<file path="config.mk">
export PLATFORM = asap7
export DESIGN_NAME = zsy_spi_slave_rx
export DESIGN_NICKNAME = d
export VERILOG_FILES = /design/src/rtl/zsy_spi_slave_rx_pkg.sv /design/src/rtl/zsy_sync_edge.sv /design/src/rtl/zsy_spi_slave_rx.sv
export SDC_FILE = /design/constraint.sdc
export NUM_CORES = 1
export LEC_CHECK = 0
export BUFFER_PORTS_ARGS = -buffer_cell BUFx4_ASAP7_75t_R
export CORE_MARGIN = 1
export CORE_UTILIZATION = 35
export CORNER = TC
export DETAILED_ROUTE_END_ITERATION = 7
export REMOVE_ABC_BUFFERS = 1
export SYNTH_ARGS = -nofsm -noshare
export SYNTH_HDL_FRONTEND = slang
export SYNTH_HIERARCHICAL = 1
export SYNTH_MINIMUM_KEEP_SIZE = 0
export SYNTH_SLANG_ARGS = --single-unit
</file>
<file path="constraint.sdc">
# times in ps, capacitances in fF
create_clock -name clk -period 230 [get_ports clk]
set_input_delay 46 -clock clk [delete_from_list [all_inputs] [get_ports clk]]
set_output_delay 46 -clock clk [all_outputs]
set_load 0.5 [all_outputs]
</file>
<file path="src/rtl/zsy_spi_slave_rx_pkg.sv">
// Shared constants for the SPI mode-0 responder: default word width,
// synchronizer depth, idle fill word and FSM state encoding.
package zsy_spi_slave_rx_pkg;

  localparam int unsigned SPI_DATA_W      = 8;
  localparam int unsigned SPI_SYNC_STAGES = 2;
  localparam logic [SPI_DATA_W-1:0] SPI_IDLE_FILL = 8'hFF;

  typedef enum logic [0:0] {
    ST_IDLE   = 1'b0,
    ST_ACTIVE = 1'b1
  } spi_state_t;

endpackage

</file>
<file path="src/rtl/zsy_sync_edge.sv">
// Multi-flop synchronizer for an asynchronous pin with rise/fall detection
// taken from the last two stages.
//   clk, rst_n : system clock, asynchronous active-low reset
//   din        : asynchronous input pin
//   rise_c     : one-cycle pulse, synchronized 0->1 transition
//   fall_c     : one-cycle pulse, synchronized 1->0 transition
module zsy_sync_edge
  import zsy_spi_slave_rx_pkg::*;
#(
  parameter int unsigned STAGES  = SPI_SYNC_STAGES,
  parameter logic        RST_VAL = 1'b1
) (
  input  logic clk,
  input  logic rst_n,
  input  logic din,
  output logic rise_c,
  output logic fall_c
);

  logic [STAGES-1:0] sync_q;

  // Shift chain; bit 0 is the newest sample.
  always_ff @(posedge clk or negedge rst_n) begin
    if (!rst_n) sync_q <= {STAGES{RST_VAL}};
    else        sync_q <= {sync_q[STAGES-2:0], din};
  end

  assign rise_c =  sync_q[STAGES-2] & ~sync_q[STAGES-1];
  assign fall_c = ~sync_q[STAGES-2] &  sync_q[STAGES-1];

endmodule

</file>
<file path="src/rtl/zsy_spi_slave_rx.sv">
// SPI mode-0 (CPOL=0, CPHA=0) responder, MSB first, full duplex. Pins are
// oversampled in the clk domain (f_sclk <= f_clk/8). A one-deep holding
// register feeds the TX shifter; IDLE_FILL is sent when it is empty.
//   spi_en                      : bus enable, low = ignore/abort
//   spi_sclk/spi_cs_n/spi_mosi  : asynchronous SPI pins from the master
//   spi_miso, spi_miso_oe       : slave data out and pad output enable
//   tx_data/tx_valid/tx_ready   : holding register write handshake
//   rx_data/rx_valid            : received word and one-cycle update pulse
//   tx_underrun                 : pulse, IDLE_FILL loaded into the shifter
//   frame_err                   : pulse, cs_n rose with a partial word
//   busy                        : frame in progress
module zsy_spi_slave_rx
  import zsy_spi_slave_rx_pkg::*;
#(
  parameter int unsigned       DATA_W      = SPI_DATA_W,
  parameter int unsigned       SYNC_STAGES = SPI_SYNC_STAGES,
  parameter logic [DATA_W-1:0] IDLE_FILL   = DATA_W'(SPI_IDLE_FILL)
) (
  input  logic              clk,
  input  logic              rst_n,
  input  logic              spi_en,
  input  logic              spi_sclk,
  input  logic              spi_cs_n,
  input  logic              spi_mosi,
  output logic              spi_miso,
  output logic              spi_miso_oe,
  input  logic [DATA_W-1:0] tx_data,
  input  logic              tx_valid,
  output logic              tx_ready,
  output logic [DATA_W-1:0] rx_data,
  output logic              rx_valid,
  output logic              tx_underrun,
  output logic              frame_err,
  output logic              busy
);

  localparam int unsigned      CNT_W    = (DATA_W > 1) ? $clog2(DATA_W) : 1;
  localparam logic [CNT_W-1:0] LAST_BIT = CNT_W'(DATA_W - 1);

  spi_state_t state_q, state_d;

  logic              sclk_rise_c, sclk_fall_c, cs_rise_c, cs_fall_c;
  logic [SYNC_STAGES-2:0] mosi_q;
  logic              mosi_s;

  logic [CNT_W-1:0]  cnt_q, cnt_d;
  // Shifters drop the bit that lives elsewhere: rx keeps the first
  // DATA_W-1 bits, tx keeps the bits still to follow the one on spi_miso.
  logic [DATA_W-2:0] rx_sh_q, rx_sh_d;
  logic [DATA_W-2:0] tx_sh_q, tx_sh_d;
  logic              skip_q, skip_d;
  logic [DATA_W-1:0] hold_data_q, hold_data_d;
  logic              hold_full_q, hold_full_d;

  logic [DATA_W-1:0] rx_data_d;
  logic              rx_valid_d, under_d, ferr_d, miso_d, oe_d;
  logic              load_c;
  logic [DATA_W-1:0] load_word_c;
  logic [DATA_W-1:0] rx_word_c;
  logic              word_done_c;

  zsy_sync_edge #(.STAGES(SYNC_STAGES), .RST_VAL(1'b1)) u_sync_sclk (
    .clk    (clk),
    .rst_n  (rst_n),
    .din    (spi_sclk),
    .rise_c (sclk_rise_c),
    .fall_c (sclk_fall_c)
  );

  zsy_sync_edge #(.STAGES(SYNC_STAGES), .RST_VAL(1'b1)) u_sync_cs (
    .clk    (clk),
    .rst_n  (rst_n),
    .din    (spi_cs_n),
    .rise_c (cs_rise_c),
    .fall_c (cs_fall_c)
  );

  // MOSI is one stage shorter so it lines up with the newer sclk stage
  // used for edge detection.
  always_ff @(posedge clk or negedge rst_n) begin
    if (!rst_n) begin
      mosi_q <= '1;
    end else begin
      mosi_q[0] <= spi_mosi;
      for (int i = 1; i < int'(SYNC_STAGES) - 1; i++) mosi_q[i] <= mosi_q[i-1];
    end
  end
  assign mosi_s = mosi_q[SYNC_STAGES-2];

  assign load_word_c = hold_full_q ? hold_data_q : IDLE_FILL;
  assign rx_word_c   = {rx_sh_q, mosi_s};
  assign word_done_c = sclk_rise_c && (cnt_q == LAST_BIT);

  // State register.
  always_ff @(posedge clk or negedge rst_n) begin
    if (!rst_n) state_q <= ST_IDLE;
    else        state_q <= state_d;
  end

  // Next-state logic.
  always_comb begin
    state_d = state_q;
    case (state_q)
      ST_IDLE:   if (spi_en && cs_fall_c)    state_d = ST_ACTIVE;
      ST_ACTIVE: if (!spi_en || cs_rise_c)   state_d = ST_IDLE;
      default:                               state_d = ST_IDLE;
    endcase
  end

  // Output and datapath next values.
  always_comb begin
    cnt_d       = cnt_q;
    rx_sh_d     = rx_sh_q;
    tx_sh_d     = tx_sh_q;
    skip_d      = skip_q;
    miso_d      = spi_miso;
    oe_d        = spi_miso_oe;
    rx_data_d   = rx_data;
    rx_valid_d  = 1'b0;
    under_d     = 1'b0;
    ferr_d      = 1'b0;
    load_c      = 1'b0;
    hold_data_d = hold_data_q;
    hold_full_d = hold_full_q;

    case (state_q)
      ST_IDLE: begin
        if (spi_en && cs_fall_c) begin
          load_c = 1'b1;
          cnt_d  = '0;
          oe_d   = 1'b1;
        end
      end
      ST_ACTIVE: begin
        if (!spi_en) begin
          oe_d   = 1'b0;
          miso_d = 1'b0;
          cnt_d  = '0;
          skip_d = 1'b0;
        end else begin
          if (sclk_rise_c) begin
            rx_sh_d = rx_word_c[DATA_W-2:0];
            if (cnt_q == LAST_BIT) begin
              cnt_d      = '0;
              rx_data_d  = rx_word_c;
              rx_valid_d = 1'b1;
              // No next word if the frame closes on this same edge.
              load_c     = !cs_rise_c;
            end else begin
              cnt_d  = cnt_q + CNT_W'(1);
              skip_d = 1'b0;
            end
          end else if (sclk_fall_c) begin
            // The first falling edge after a reload keeps the MSB already shown.
            if (skip_q) begin
              skip_d = 1'b0;
            end else begin
              miso_d  = tx_sh_q[DATA_W-2];
              tx_sh_d = tx_sh_q << 1;
            end
          end
          if (cs_rise_c) begin
            oe_d   = 1'b0;
            miso_d = 1'b0;
            cnt_d  = '0;
            skip_d = 1'b0;
            ferr_d = !word_done_c && (sclk_rise_c || (cnt_q != '0));
          end
        end
      end
      default: ;
    endcase

    if (load_c) begin
      miso_d  = load_word_c[DATA_W-1];
      tx_sh_d = load_word_c[DATA_W-2:0];
      skip_d  = 1'b1;
      under_d = !hold_full_q;
      if (hold_full_q) hold_full_d = 1'b0;
    end

    // Accept only when empty at the start of the cycle: no valid->ready path.
    if (tx_valid && !hold_full_q) begin
      hold_full_d = 1'b1;
      hold_data_d = tx_data;
    end
  end

  // Datapath and output registers.
  always_ff @(posedge clk or negedge rst_n) begin
    if (!rst_n) begin
      cnt_q       <= '0;
      rx_sh_q     <= '0;
      tx_sh_q     <= '0;
      skip_q      <= 1'b0;
      hold_data_q <= '0;
      hold_full_q <= 1'b0;
      rx_data     <= '0;
      rx_valid    <= 1'b0;
      tx_underrun <= 1'b0;
      frame_err   <= 1'b0;
      spi_miso    <= 1'b0;
      spi_miso_oe <= 1'b0;
      tx_ready    <= 1'b1;
      busy        <= 1'b0;
    end else begin
      cnt_q       <= cnt_d;
      rx_sh_q     <= rx_sh_d;
      tx_sh_q     <= tx_sh_d;
      skip_q      <= skip_d;
      hold_data_q <= hold_data_d;
      hold_full_q <= hold_full_d;
      rx_data     <= rx_data_d;
      rx_valid    <= rx_valid_d;
      tx_underrun <= under_d;
      frame_err   <= ferr_d;
      spi_miso    <= miso_d;
      spi_miso_oe <= oe_d;
      tx_ready    <= !hold_full_d;
      busy        <= (state_d == ST_ACTIVE);
    end
  end

endmodule
</file>
==> impl_metrics.csv, run 1 <==
group,metric,value,unit
run_status,status,"complete, but fails checks",
run_status,violations,"setup timing",
sta,finalMaxSlewViolations,0,
drt,drt_drc_violations_left,0,
job,max-cap-violations,0,
global_routing,gr-max-usage-layer,"M2",
yosys,synth_top_cell_by_area,"DFFASRHQNx1",
clock_network,clock_sinks,47,
clock_network,path_clk_slew,40,ps
layout,area_growth,27.17,%
critical_path,required,270,ps
clock_network,insertion_delay,56,ps
sta,setup_violations,18,
layout,regArea,17.82,sq um
layout,n_antenna_cell,0,
placement,post-place-ws,-10.49,ps
clock_network,cts_tree,"done",
placement,place_area,41.19,sq um
yosys,synth_cell_type_count,30,
sta,max_freq,4.105,GHz
sta,whs,7.585,ps
yosys,ys_seq_area_share,52.95,%
floorplanning,num_io_pins,30,
critical_path,arrival,284,ps
clock_network,cts_made_buffers,5,
yosys,synth.most_common_cell,"DFFASRHQNx1",
yosys,synth_warnings,34,
critical_path,critPathMaxFanout,6,
power,ir_drop,3717,uV
yosys,synth_top_area_share,52.95,%
worst_hold_path,hold_class,"input pin to register",
critical_path,startpoint_type,"register",
sta,finalSetupTns,-102.5,ps
yosys,synth_area_leaders,"DFFASRHQNx1 53%, OA21x2 5.8%, AO21x1 4.7%, INVx1 4.4%, NAND2x1 4.4%",
layout,fin_nets,334,
sta,rsz0062_at_grt,"yes",
critical_path,end_kind,"register",
yosys,netlist_area,33.65,sq um
global_routing,grt_use_total,5.458,%
clock_network,cts_root_buf,"BUFx2",
sta,hold_viol,0,
floorplanning,dieWidth,11.81,um
floorplanning,coreArea,95.00,sq um
global_routing,grt_use_m2,12.16,%
layout,multi_input_area,12.98,sq um
drt,vias_per_cell,5.673,
sta,worstMarginPinSlew,99.30,ps
global_routing,grt_pass1_vias,2074,
floorplanning,die_h,11.81,um
yosys,netlist_top_cells_count,"47 x DFFASRHQNx1, 34 x INVx1, 19 x OA21x2",
yosys,avgSynthCellArea,0.1516,sq um
sta,slew_headroom,68.97,%
yosys,syn_inst,222,
yosys,synth_top_flop_cell,"DFFASRHQNx1",
drt,detail_route.wl_per_cell,1.464,um
global_routing,grt_max_degree,41,
sta,period_minus_slack,243.6,ps
global_routing,m3_usage,10.78,%
drt,wirelength,574,um
layout,drive_above_1_share,35.31,%
sta,finClkSkew,5.160,ps
drt,drtIter0Drc,17,
placement,routabilityCongestion,0.5129,
drt,vias,2224,
drt,dr.pass1.iters,3,
global_routing,use_m4,2.472,%
sta,fin_ws,-13.62,ps
placement,place_hpwl,414.1,um
sta,min_period_over_period,105.9,%
floorplanning,rows,36,
floorplanning,start_util,35.42,%
layout,post-route-util,45.04,%
power,powerDensity,13500,nW/um^2
layout,fillers,490,
global_routing,overflow,0,
power,p_leak,32.44,nW
yosys,async_flop_share,100.0,%
layout,design_area,42.79,sq um
clock_network,htreeDepth,2,
clock_network,clock_path_buffers,2,
drt,ant_nets,0,
placement,numPortBuffers,29,
global_routing,grt_pass1_wl,966,um
critical_path,crit_type,"register to register",
floorplanning,dieArea,139.4,sq um
yosys,ys_seq_elements,47,
[layout by cell type, fill, tap and decap left out, types with 2 or more instances in the layout]
| master | synthesis | routed |
|---|---|---|
| BUFx2 | 4 | 12 |
| TIEHIx1 | 3 | 47 |
| AND5x1 | 1 | 2 |
| AO32x1 | 7 | 7 |
| NOR2x1 | 5 | 4 |
| BUFx3 | 1 | 16 |
| OR3x1 | 4 | 4 |
| AND3x1 | 11 | 10 |
| NAND2x1 | 17 | 17 |
| BUFx4 | 0 | 28 |
| OAI21x1 | 2 | 2 |
| INVx2 | 1 | 2 |
| AND2x4 | 2 | 2 |
| INVx1 | 34 | 33 |
| DFFASRHQNx1 | 47 | 47 |
| AND5x2 | 2 | 2 |
| INVx4 | 2 | 2 |
| OR2x2 | 2 | 2 |
| AO21x1 | 18 | 17 |
| OA21x2 | 19 | 19 |
| AND2x2 | 16 | 16 |
| AND4x1 | 5 | 5 |
| BUFx6f | 0 | 4 |
| AOI21x1 | 10 | 10 |
[worst paths after layout]
check	from	to	slack, ps	cells past startpoint
worst min-delay path	spi_mosi	mosi_q$_DFF_PN1_	8	2
max in group asynchronous	rst_n	tx_sh_q[6]$_DFFE_PN0P_	139	3
min in group asynchronous	rst_n	rx_data[0]$_DFFE_PN0P_	15	2
worst min register to register	u_sync_cs/sync_q[0]$_DFF_PN1_	u_sync_cs/sync_q[1]$_DFF_PN1_	56	1
worst max-delay path	u_sync_sclk/sync_q[1]$_DFF_PN1_	tx_sh_q[5]$_DFFE_PN0P_	-14	5
worst max register to register	u_sync_sclk/sync_q[1]$_DFF_PN1_	tx_sh_q[5]$_DFFE_PN0P_	-14	5
[repair_timing]
item | in CTS | in global routing
endpoints found under the hold margin | 3 | 10
cloned | 1 | 1
setup buffers | 3 | 0
endpoints found under the setup margin | 28 | 20
gates resized for setup | 4 | 2
hold buffers | 3 | 1
pin swaps | 3 | 3
[worst max-delay path: stages (launching register included)]
cell,delay (ps)
DFFASRHQNx1,80
AND2x4,31
BUFx6f,19
OR5x2,58
NAND2x1,18
AO31x2,22
[layer usage]
layer  vias up  wire length (um)
M6           0                 0
M2        1232               229
M1         883                 -
M5           0                12
M4          13                53
M7           -                 0
M3          96               279
[power by group]
part	internal (mW)	switching [mW]
logic	0.0987	0.0810
registers	0.248	0.0273
clock network	0.0488	0.0733
total	0.396	0.182
[area by class of cell]
type	count	area share (%)
Clock buffer	8	1.670
Inverter	38	4.497
Multi-Input combinational cell	127	30.32
Sequential cell	47	41.64
Tap cell	72	4.906
Tie cell	47	4.804
Timing Repair Buffer	53	12.16
[logic make-up after synthesis]
kind of cell	count (synthesis)	synth area share [%]
DFF	47	52.95
other	3	0.3899
AOI/OAI and AO/OA	59	18.50
buffers and inverters	46	8.709
and+or+nand+nor	67	19.45
[flip-flops by register name (all words and copies together), names as in the netlist, 2 cells and up]
| name | count |
|---|---|
| u_sync_cs/sync_q | 2 |
| rx_data | 8 |
| cnt_q | 3 |
| rx_sh_q | 7 |
| u_sync_sclk/sync_q | 2 |
| tx_sh_q | 7 |
| hold_data_q | 8 |
[per-stage QoR]
step                      cells  total power [mW]
after floorplan             258            0.4056
after global placement      375            0.4588
after detailed placement    375            0.4600
after CTS                   390            0.5829
after global routing        392            0.6027
final                       392            0.5775
(Power assumes the default switching activity.)
==> run 2: changes to the inputs <==
==> constraint.sdc (replaced) <==
# times in ps, capacitances in fF
create_clock -name clk -period 300 [get_ports clk]
set_input_delay 60 -clock clk [delete_from_list [all_inputs] [get_ports clk]]
set_output_delay 60 -clock clk [all_outputs]
set_load 0.5 [all_outputs]
==> run 2 against run 1 <==
Sequential share of layout area increased by 2.1 points. Wire length fell by 2.3%. First-iteration DRC count grew to 4.4 times the previous value. Count of clock-buffer cells in the layout shrank 1. Power shrank 25%. Critical path depth shrank 3. Critical endpoint is now busy. The flow now finishes without violations. Via count decreased by 2.9%.
==> impl_metrics.csv, run 2 (synthesis gave the netlist of run 1 again) <==
group,metric,value,unit
critical_path,critPathMaxFanout,7,
critical_path,ff2ff_path_depth,4,
critical_path,endpoint,"busy",
floorplanning,rows,36,
sta,hold_viol,0,
sta,max_freq,3.681,GHz
drt,drt_drc_violations_left,0,
layout,fin_nets,314,
power,p_leak,29.09,nW
clock_network,path_clk_slew,43,ps
floorplanning,dieWidth,11.81,um
layout,reg.largest.list,"hold_data_q (8), rx_data (8)",
drt,wirelength,561,um
clock_network,cts_root_buf,"BUFx2",
critical_path,cpMaxStageDelayCell,"DFFASRHQNx1",
sta,finalSetupTns,0,ps
floorplanning,dieArea,139.4,sq um
critical_path,end_kind,"output port",
layout,post-route-util,42.88,%
sta,finalMaxSlewViolations,0,
floorplanning,die_h,11.81,um
worst_hold_path,hold_class,"input pin to async pin",
floorplanning,num_io_pins,30,
global_routing,overflow,0,
critical_path,reg2reg_from,"busy$_DFF_PN0_",
clock_network,clock_sinks,47,
critical_path,r2r_setup_slack,37,ps
sta,slew_headroom,61.73,%
sta,setup_violations,0,
critical_path,path_cells,"INVx11 > BUFx4",
run_status,status,"finished clean",
global_routing,grt_max_degree,48,
placement,place_hpwl,408.3,um
power,internal_power,0.2917,mW
sta,period_minus_slack,271.6,ps
power,ir_drop,2844,uV
placement,numPortBuffers,29,
drt,detail_route.wl_per_cell,1.508,um
sta,whs,13.64,ps
clock_network,insertion_delay,56,ps
critical_path,r2r_end,"tx_sh_q[0]$_DFFE_PN0P_",
critical_path,slowest_delay,109,ps
layout,area_growth,21.06,%
clock_network,cts_made_buffers,5,
global_routing,grt_pass1_vias,2054,
power,swShare,32.64,%
layout,mostFrequentLayoutCells,"47 x DFFASRHQNx1, 47 x TIEHIx1, 34 x INVx1",
drt,ant_nets,0,
drt,vias_per_cell,5.806,
clock_network,cts_tree,"done",
critical_path,timing.critical_path.from,"busy$_DFF_PN0_",
drt,vias,2160,
floorplanning,coreArea,95.00,sq um
power,power.share.clock,22.1,%
critical_path,arrival,212,ps
global_routing,grt_pass1_wl,945,um
power,seqPwrFrac,49.2,%
critical_path,required,240,ps
drt,drtIter0Drc,74,
placement,routabilityCongestion,0.5212,
sta,min_period_over_period,90.55,%
layout,drive_above_1_share,30.00,%
sta,rsz0062_at_grt,"no",
sta,worstMarginPinSlew,122.5,ps
power,powerDensity,10630,nW/um^2
drt,dr.pass1.iters,2,
clock_network,htreeDepth,2,
layout,n_antenna_cell,0,
clock_network,clock_path_buffers,2,
job,max-cap-violations,0,
floorplanning,start_util,35.42,%
critical_path,startpoint_type,"register",
critical_path,crit_type,"register to output port",
global_routing,grt_use_total,5.204,%
power,switchingPower,0.1414,mW
power,comb_power_share,28.8,%
power,total_power,0.4332,mW
sta,finClkSkew,6.263,ps
==> run 2: cell count changes in the layout (fill, tap and decap cells not counted), sizes merged <==
cell | previous run | this run
AND5 | 4 | 3
BUF | 61 | 41
INV | 38 | 39
==> run 2: stage by stage <==
| stage | instances | cell area [sq um] | setup slack [ps] |
|---|---|---|---|
| 2_1_floorplan | 258 | 34.55 | 58.15 |
| 3_3_place_gp | 361 | 39.79 | 46.43 |
| 3_5_place_dp | 361 | 39.79 | 44.17 |
| 4_1_cts | 369 | 40.52 | 27.65 |
| 5_1_grt | 372 | 40.74 | 18.83 |
| 6_report | 372 | 40.74 | 28.35 |
==> run 2: cell type report <==
class	instances	area (sq um)
multi-input combinational	126	12.77
inverter	38	1.910
clock buffer	7	0.6415
tie	47	2.056
timing repair buffer	34	3.353
clock inverter	1	0.08748
tap	72	2.100
sequential	47	17.82
fill	502	54.27
==> run 2: power by group through the flow <==
stage,Sequential (mW),Combinational (mW),Clock [mW]
floorplan,0.219,0.0920,0
global placement,0.219,0.124,0
finish,0.213,0.125,0.0955
detailed placement,0.219,0.124,0
global route,0.216,0.132,0.103
CTS,0.213,0.125,0.0972
==> run 2: how the worst min path moves through the flow <==
stage / from / slack, ps / to / cells past startpoint
5_1_grt: spi_cs_n / 17 / u_sync_cs/sync_q[0]$_DFF_PN1_ / 2
6_report: rst_n / 14 / rx_data[0]$_DFFE_PN0P_ / 1
3_3_place_gp: u_sync_cs/sync_q[0]$_DFF_PN1_ / 58 / u_sync_cs/sync_q[1]$_DFF_PN1_ / 1
2_1_floorplan: rst_n / 33 / mosi_q$_DFF_PN1_ / 0
4_1_cts: spi_mosi / 2 / mosi_q$_DFF_PN1_ / 1
3_5_place_dp: u_sync_sclk/sync_q[0]$_DFF_PN1_ / 58 / u_sync_sclk/sync_q[1]$_DFF_PN1_ / 1
==> run 2: timing repair <==
action / 4_1_cts / 5_1_grt
resized for setup: 0 / 0
setup buffers: 0 / 0
endpoints found under the hold margin: 0 / 3
setup endpoints to repair: 0 / 0
hold buffers: 0 / 3
==> run 2: critical path, delay by kind of cell, from the launching register on <==
| family | cells | cell delay [ps] |
|---|---|---|
| flops | 1 | 109 |
| buf+inv | 2 | 46 |
==> run 2: per-layer routing <==
layer	track usage [%]	wire (um)	vias up
M4	2.413	53	16
M6	0	0	0
M7	0	0	-
M5	1.175	9	0
M1	-	-	839
M2	11.79	226	1205
M3	10.20	272	100
==> run 3: changes to the inputs <==
--- a/config.mk
+++ b/config.mk
@@ -6,7 +6,7 @@
 export NUM_CORES = 1
 export LEC_CHECK = 0
 export BUFFER_PORTS_ARGS = -buffer_cell BUFx4_ASAP7_75t_R
-export CORE_MARGIN = 1
+export CORE_MARGIN = 2
 export CORE_UTILIZATION = 35
 export CORNER = TC
 export DETAILED_ROUTE_END_ITERATION = 7
==> constraint.sdc (replaced) <==
# times in ps, capacitances in fF
create_clock -name clk -period 267 [get_ports clk]
set_input_delay 53.4 -clock clk [delete_from_list [all_inputs] [get_ports clk]]
set_output_delay 53.4 -clock clk [all_outputs]
set_load 0.5 [all_outputs]
==> run 3 against run 2 <==
Final cell count increased by 0.54%. Final area increased by 0.93%. First-iteration DRC count decreased by 4.1%. Flip-flop and latch count unchanged. Core utilization increased by 1.9 points. Power increased by 13%. Clock power increased by 17%. Critical endpoint unchanged. Largest cell class unchanged.
==> impl_metrics.csv, run 3 (synthesis gave the netlist of run 1 again) <==
group,metric,value,unit
run_status,status,"finished clean",
critical_path,crit_type,"register to output port",
power,p_leak,29.82,nW
floorplanning,start_util,36.64,%
sta,setup_violations,0,
sta,whs,7.023,ps
global_routing,grt_pass1_vias,1910,
placement,routabilityCongestion,0.5495,
global_routing,grt_max_degree,39,
critical_path,slowest_delay,65,ps
critical_path,path_cells,"BUFx3 > INVx11 > BUFx4",
power,internal_power,0.3344,mW
global_routing,grt_pass1_wl,939,um
critical_path,arrival,194,ps
placement,place_hpwl,432.1,um
power,powerDensity,11930,nW/um^2
clock_network,cts_tree,"done",
sta,finalSetupTns,0,ps
layout,fin_nets,318,
floorplanning,num_io_pins,30,
clock_network,clock_path_buffers,2,
clock_network,path_clk_slew,43,ps
drt,wl_m3,263,um
critical_path,cpMaxStageDelayCell,"DFFASRHQNx1",
sta,slew_headroom,66.79,%
drt,vias_per_cell,5.725,
clock_network,cts_root_buf,"BUFx2",
clock_network,htreeDepth,2,
sta,period_minus_slack,247.8,ps
sta,max_freq,4.036,GHz
layout,drive_above_1_share,31.25,%
clock_network,clock_sinks,47,
clock_network,insertion_delay,56,ps
floorplanning,die_h,13.81,um
floorplanning,coreArea,91.85,sq um
drt,wirelength,566,um
layout,n_antenna_cell,0,
global_routing,grt_use_total,3.672,%
critical_path,required,214,ps
layout,fillers,476,
critical_path,r2r_setup_slack,21,ps
drt,drtIter0Drc,71,
global_routing,overflow,0,
sta,hold_viol,0,
power,comb_power_share,28.8,%
floorplanning,dieWidth,13.81,um
clock_network,cts_setup_buffers,0,
sta,finalMaxSlewViolations,0,
job,max-cap-violations,0,
clock_network,cts_made_buffers,5,
drt,m2_length,250,um
drt,detail_route.wl_per_cell,1.513,um
drt,drt_drc_violations_left,0,
placement,numPortBuffers,29,
power,ir_drop,2681,uV
sta,finClkSkew,5.980,ps
power,seqPwrFrac,48.4,%
critical_path,startpoint_type,"register",
drt,wl_m4,44,um
critical_path,end_kind,"output port",
drt,ant_nets,0,
sta,rsz0062_at_grt,"no",
floorplanning,dieArea,190.6,sq um
sta,worstMarginPinSlew,106.3,ps
sta,min_period_over_period,92.80,%
power,power.share.clock,22.8,%
drt,dr.pass1.iters,2,
power,switchingPower,0.1561,mW
drt,vias,2141,
critical_path,critPathMaxFanout,8,
power,total_power,0.4905,mW
power,swShare,31.83,%
layout,reg.largest.list,"hold_data_q (8), rx_data (8)",
layout,mostFrequentLayoutCells,"47 x DFFASRHQNx1, 47 x TIEHIx1, 33 x INVx1",
worst_hold_path,hold_class,"input pin to async pin",
layout,area_growth,22.18,%
floorplanning,rows,35,
## run 3: cell count changes in the layout (fill, tap and decap cells not counted), sizes merged
cell  before  now
BUF       41   45
## run 3: final cells by class
| class | count | area [sq um] | share of cell area (%) |
|---|---|---|---|
| clock buffers | 7 | 0.7144 | 1.738 |
| clock inverters | 1 | 0.08748 | 0.2128 |
| inverters | 38 | 1.925 | 4.681 |
| multi-input cells | 126 | 12.77 | 31.06 |
| flip-flops and latches | 47 | 17.82 | 43.33 |
| well taps | 70 | 2.041 | 4.965 |
| tie cells | 47 | 2.056 | 5.000 |
| repair buffers | 38 | 3.703 | 9.007 |
## run 3: power by group through the flow
stage	Combinational, mW	Sequential, mW	Clock (mW)
2_1_floorplan	0.103	0.246	0
3_3_place_gp	0.140	0.244	0
3_5_place_dp	0.141	0.244	0
4_1_cts	0.142	0.238	0.115
5_1_grt	0.150	0.240	0.121
6_report	0.141	0.238	0.112
## run 3: routing by layer
| layer | up-vias | GRT usage, % | share of wire, % |
|---|---|---|---|
| M4 | 12 | 1.632 | 7.8 |
| M2 | 1183 | 9.156 | 44 |
| M6 | 0 | 0 | 0 |
| M3 | 99 | 6.555 | 46 |
| M1 | 847 | - | - |
| M5 | 0 | 0.7098 | 1.2 |
| M7 | - | 0 | 0 |
## run 3: per-stage QoR
step                instances  worst slack [ps]  area (sq um)  util (%)
finish                    374             19.23         41.12     44.76
global route              374             7.458         41.12     44.76
CTS                       374             6.021         41.10     44.75
detailed placement        363             14.15         40.08     43.63
global placement          363             19.46         40.08     43.63
floorplan                 258             25.15         34.55         -
## run 3: worst paths after layout
kind | start | endpoint | depth (start not counted)
setup / recovery | busy$_DFF_PN0_ | busy | 3
hold / removal | rst_n | frame_err$_DFF_PN0_ | 1
setup reg to reg | u_sync_sclk/sync_q[0]$_DFF_PN1_ | tx_sh_q[6]$_DFFE_PN0P_ | 6
hold reg to reg | u_sync_sclk/sync_q[0]$_DFF_PN1_ | u_sync_sclk/sync_q[1]$_DFF_PN1_ | 1
max in group asynchronous | rst_n | tx_sh_q[0]$_DFFE_PN0P_ | 2
min in group clk | spi_mosi | mosi_q$_DFF_PN1_ | 2
## run 3: critical path, delay by kind of cell (launching register included)
kind / cells / cell delay [ps]
DFF: 1 / 65
buffers and inverters: 3 / 71
## run 3: repair_timing
item	4_1_cts	5_1_grt
hold buffers	3	0
endpoints found under the hold margin	3	0
gates resized for setup	0	1
endpoints found under the setup margin	0	3
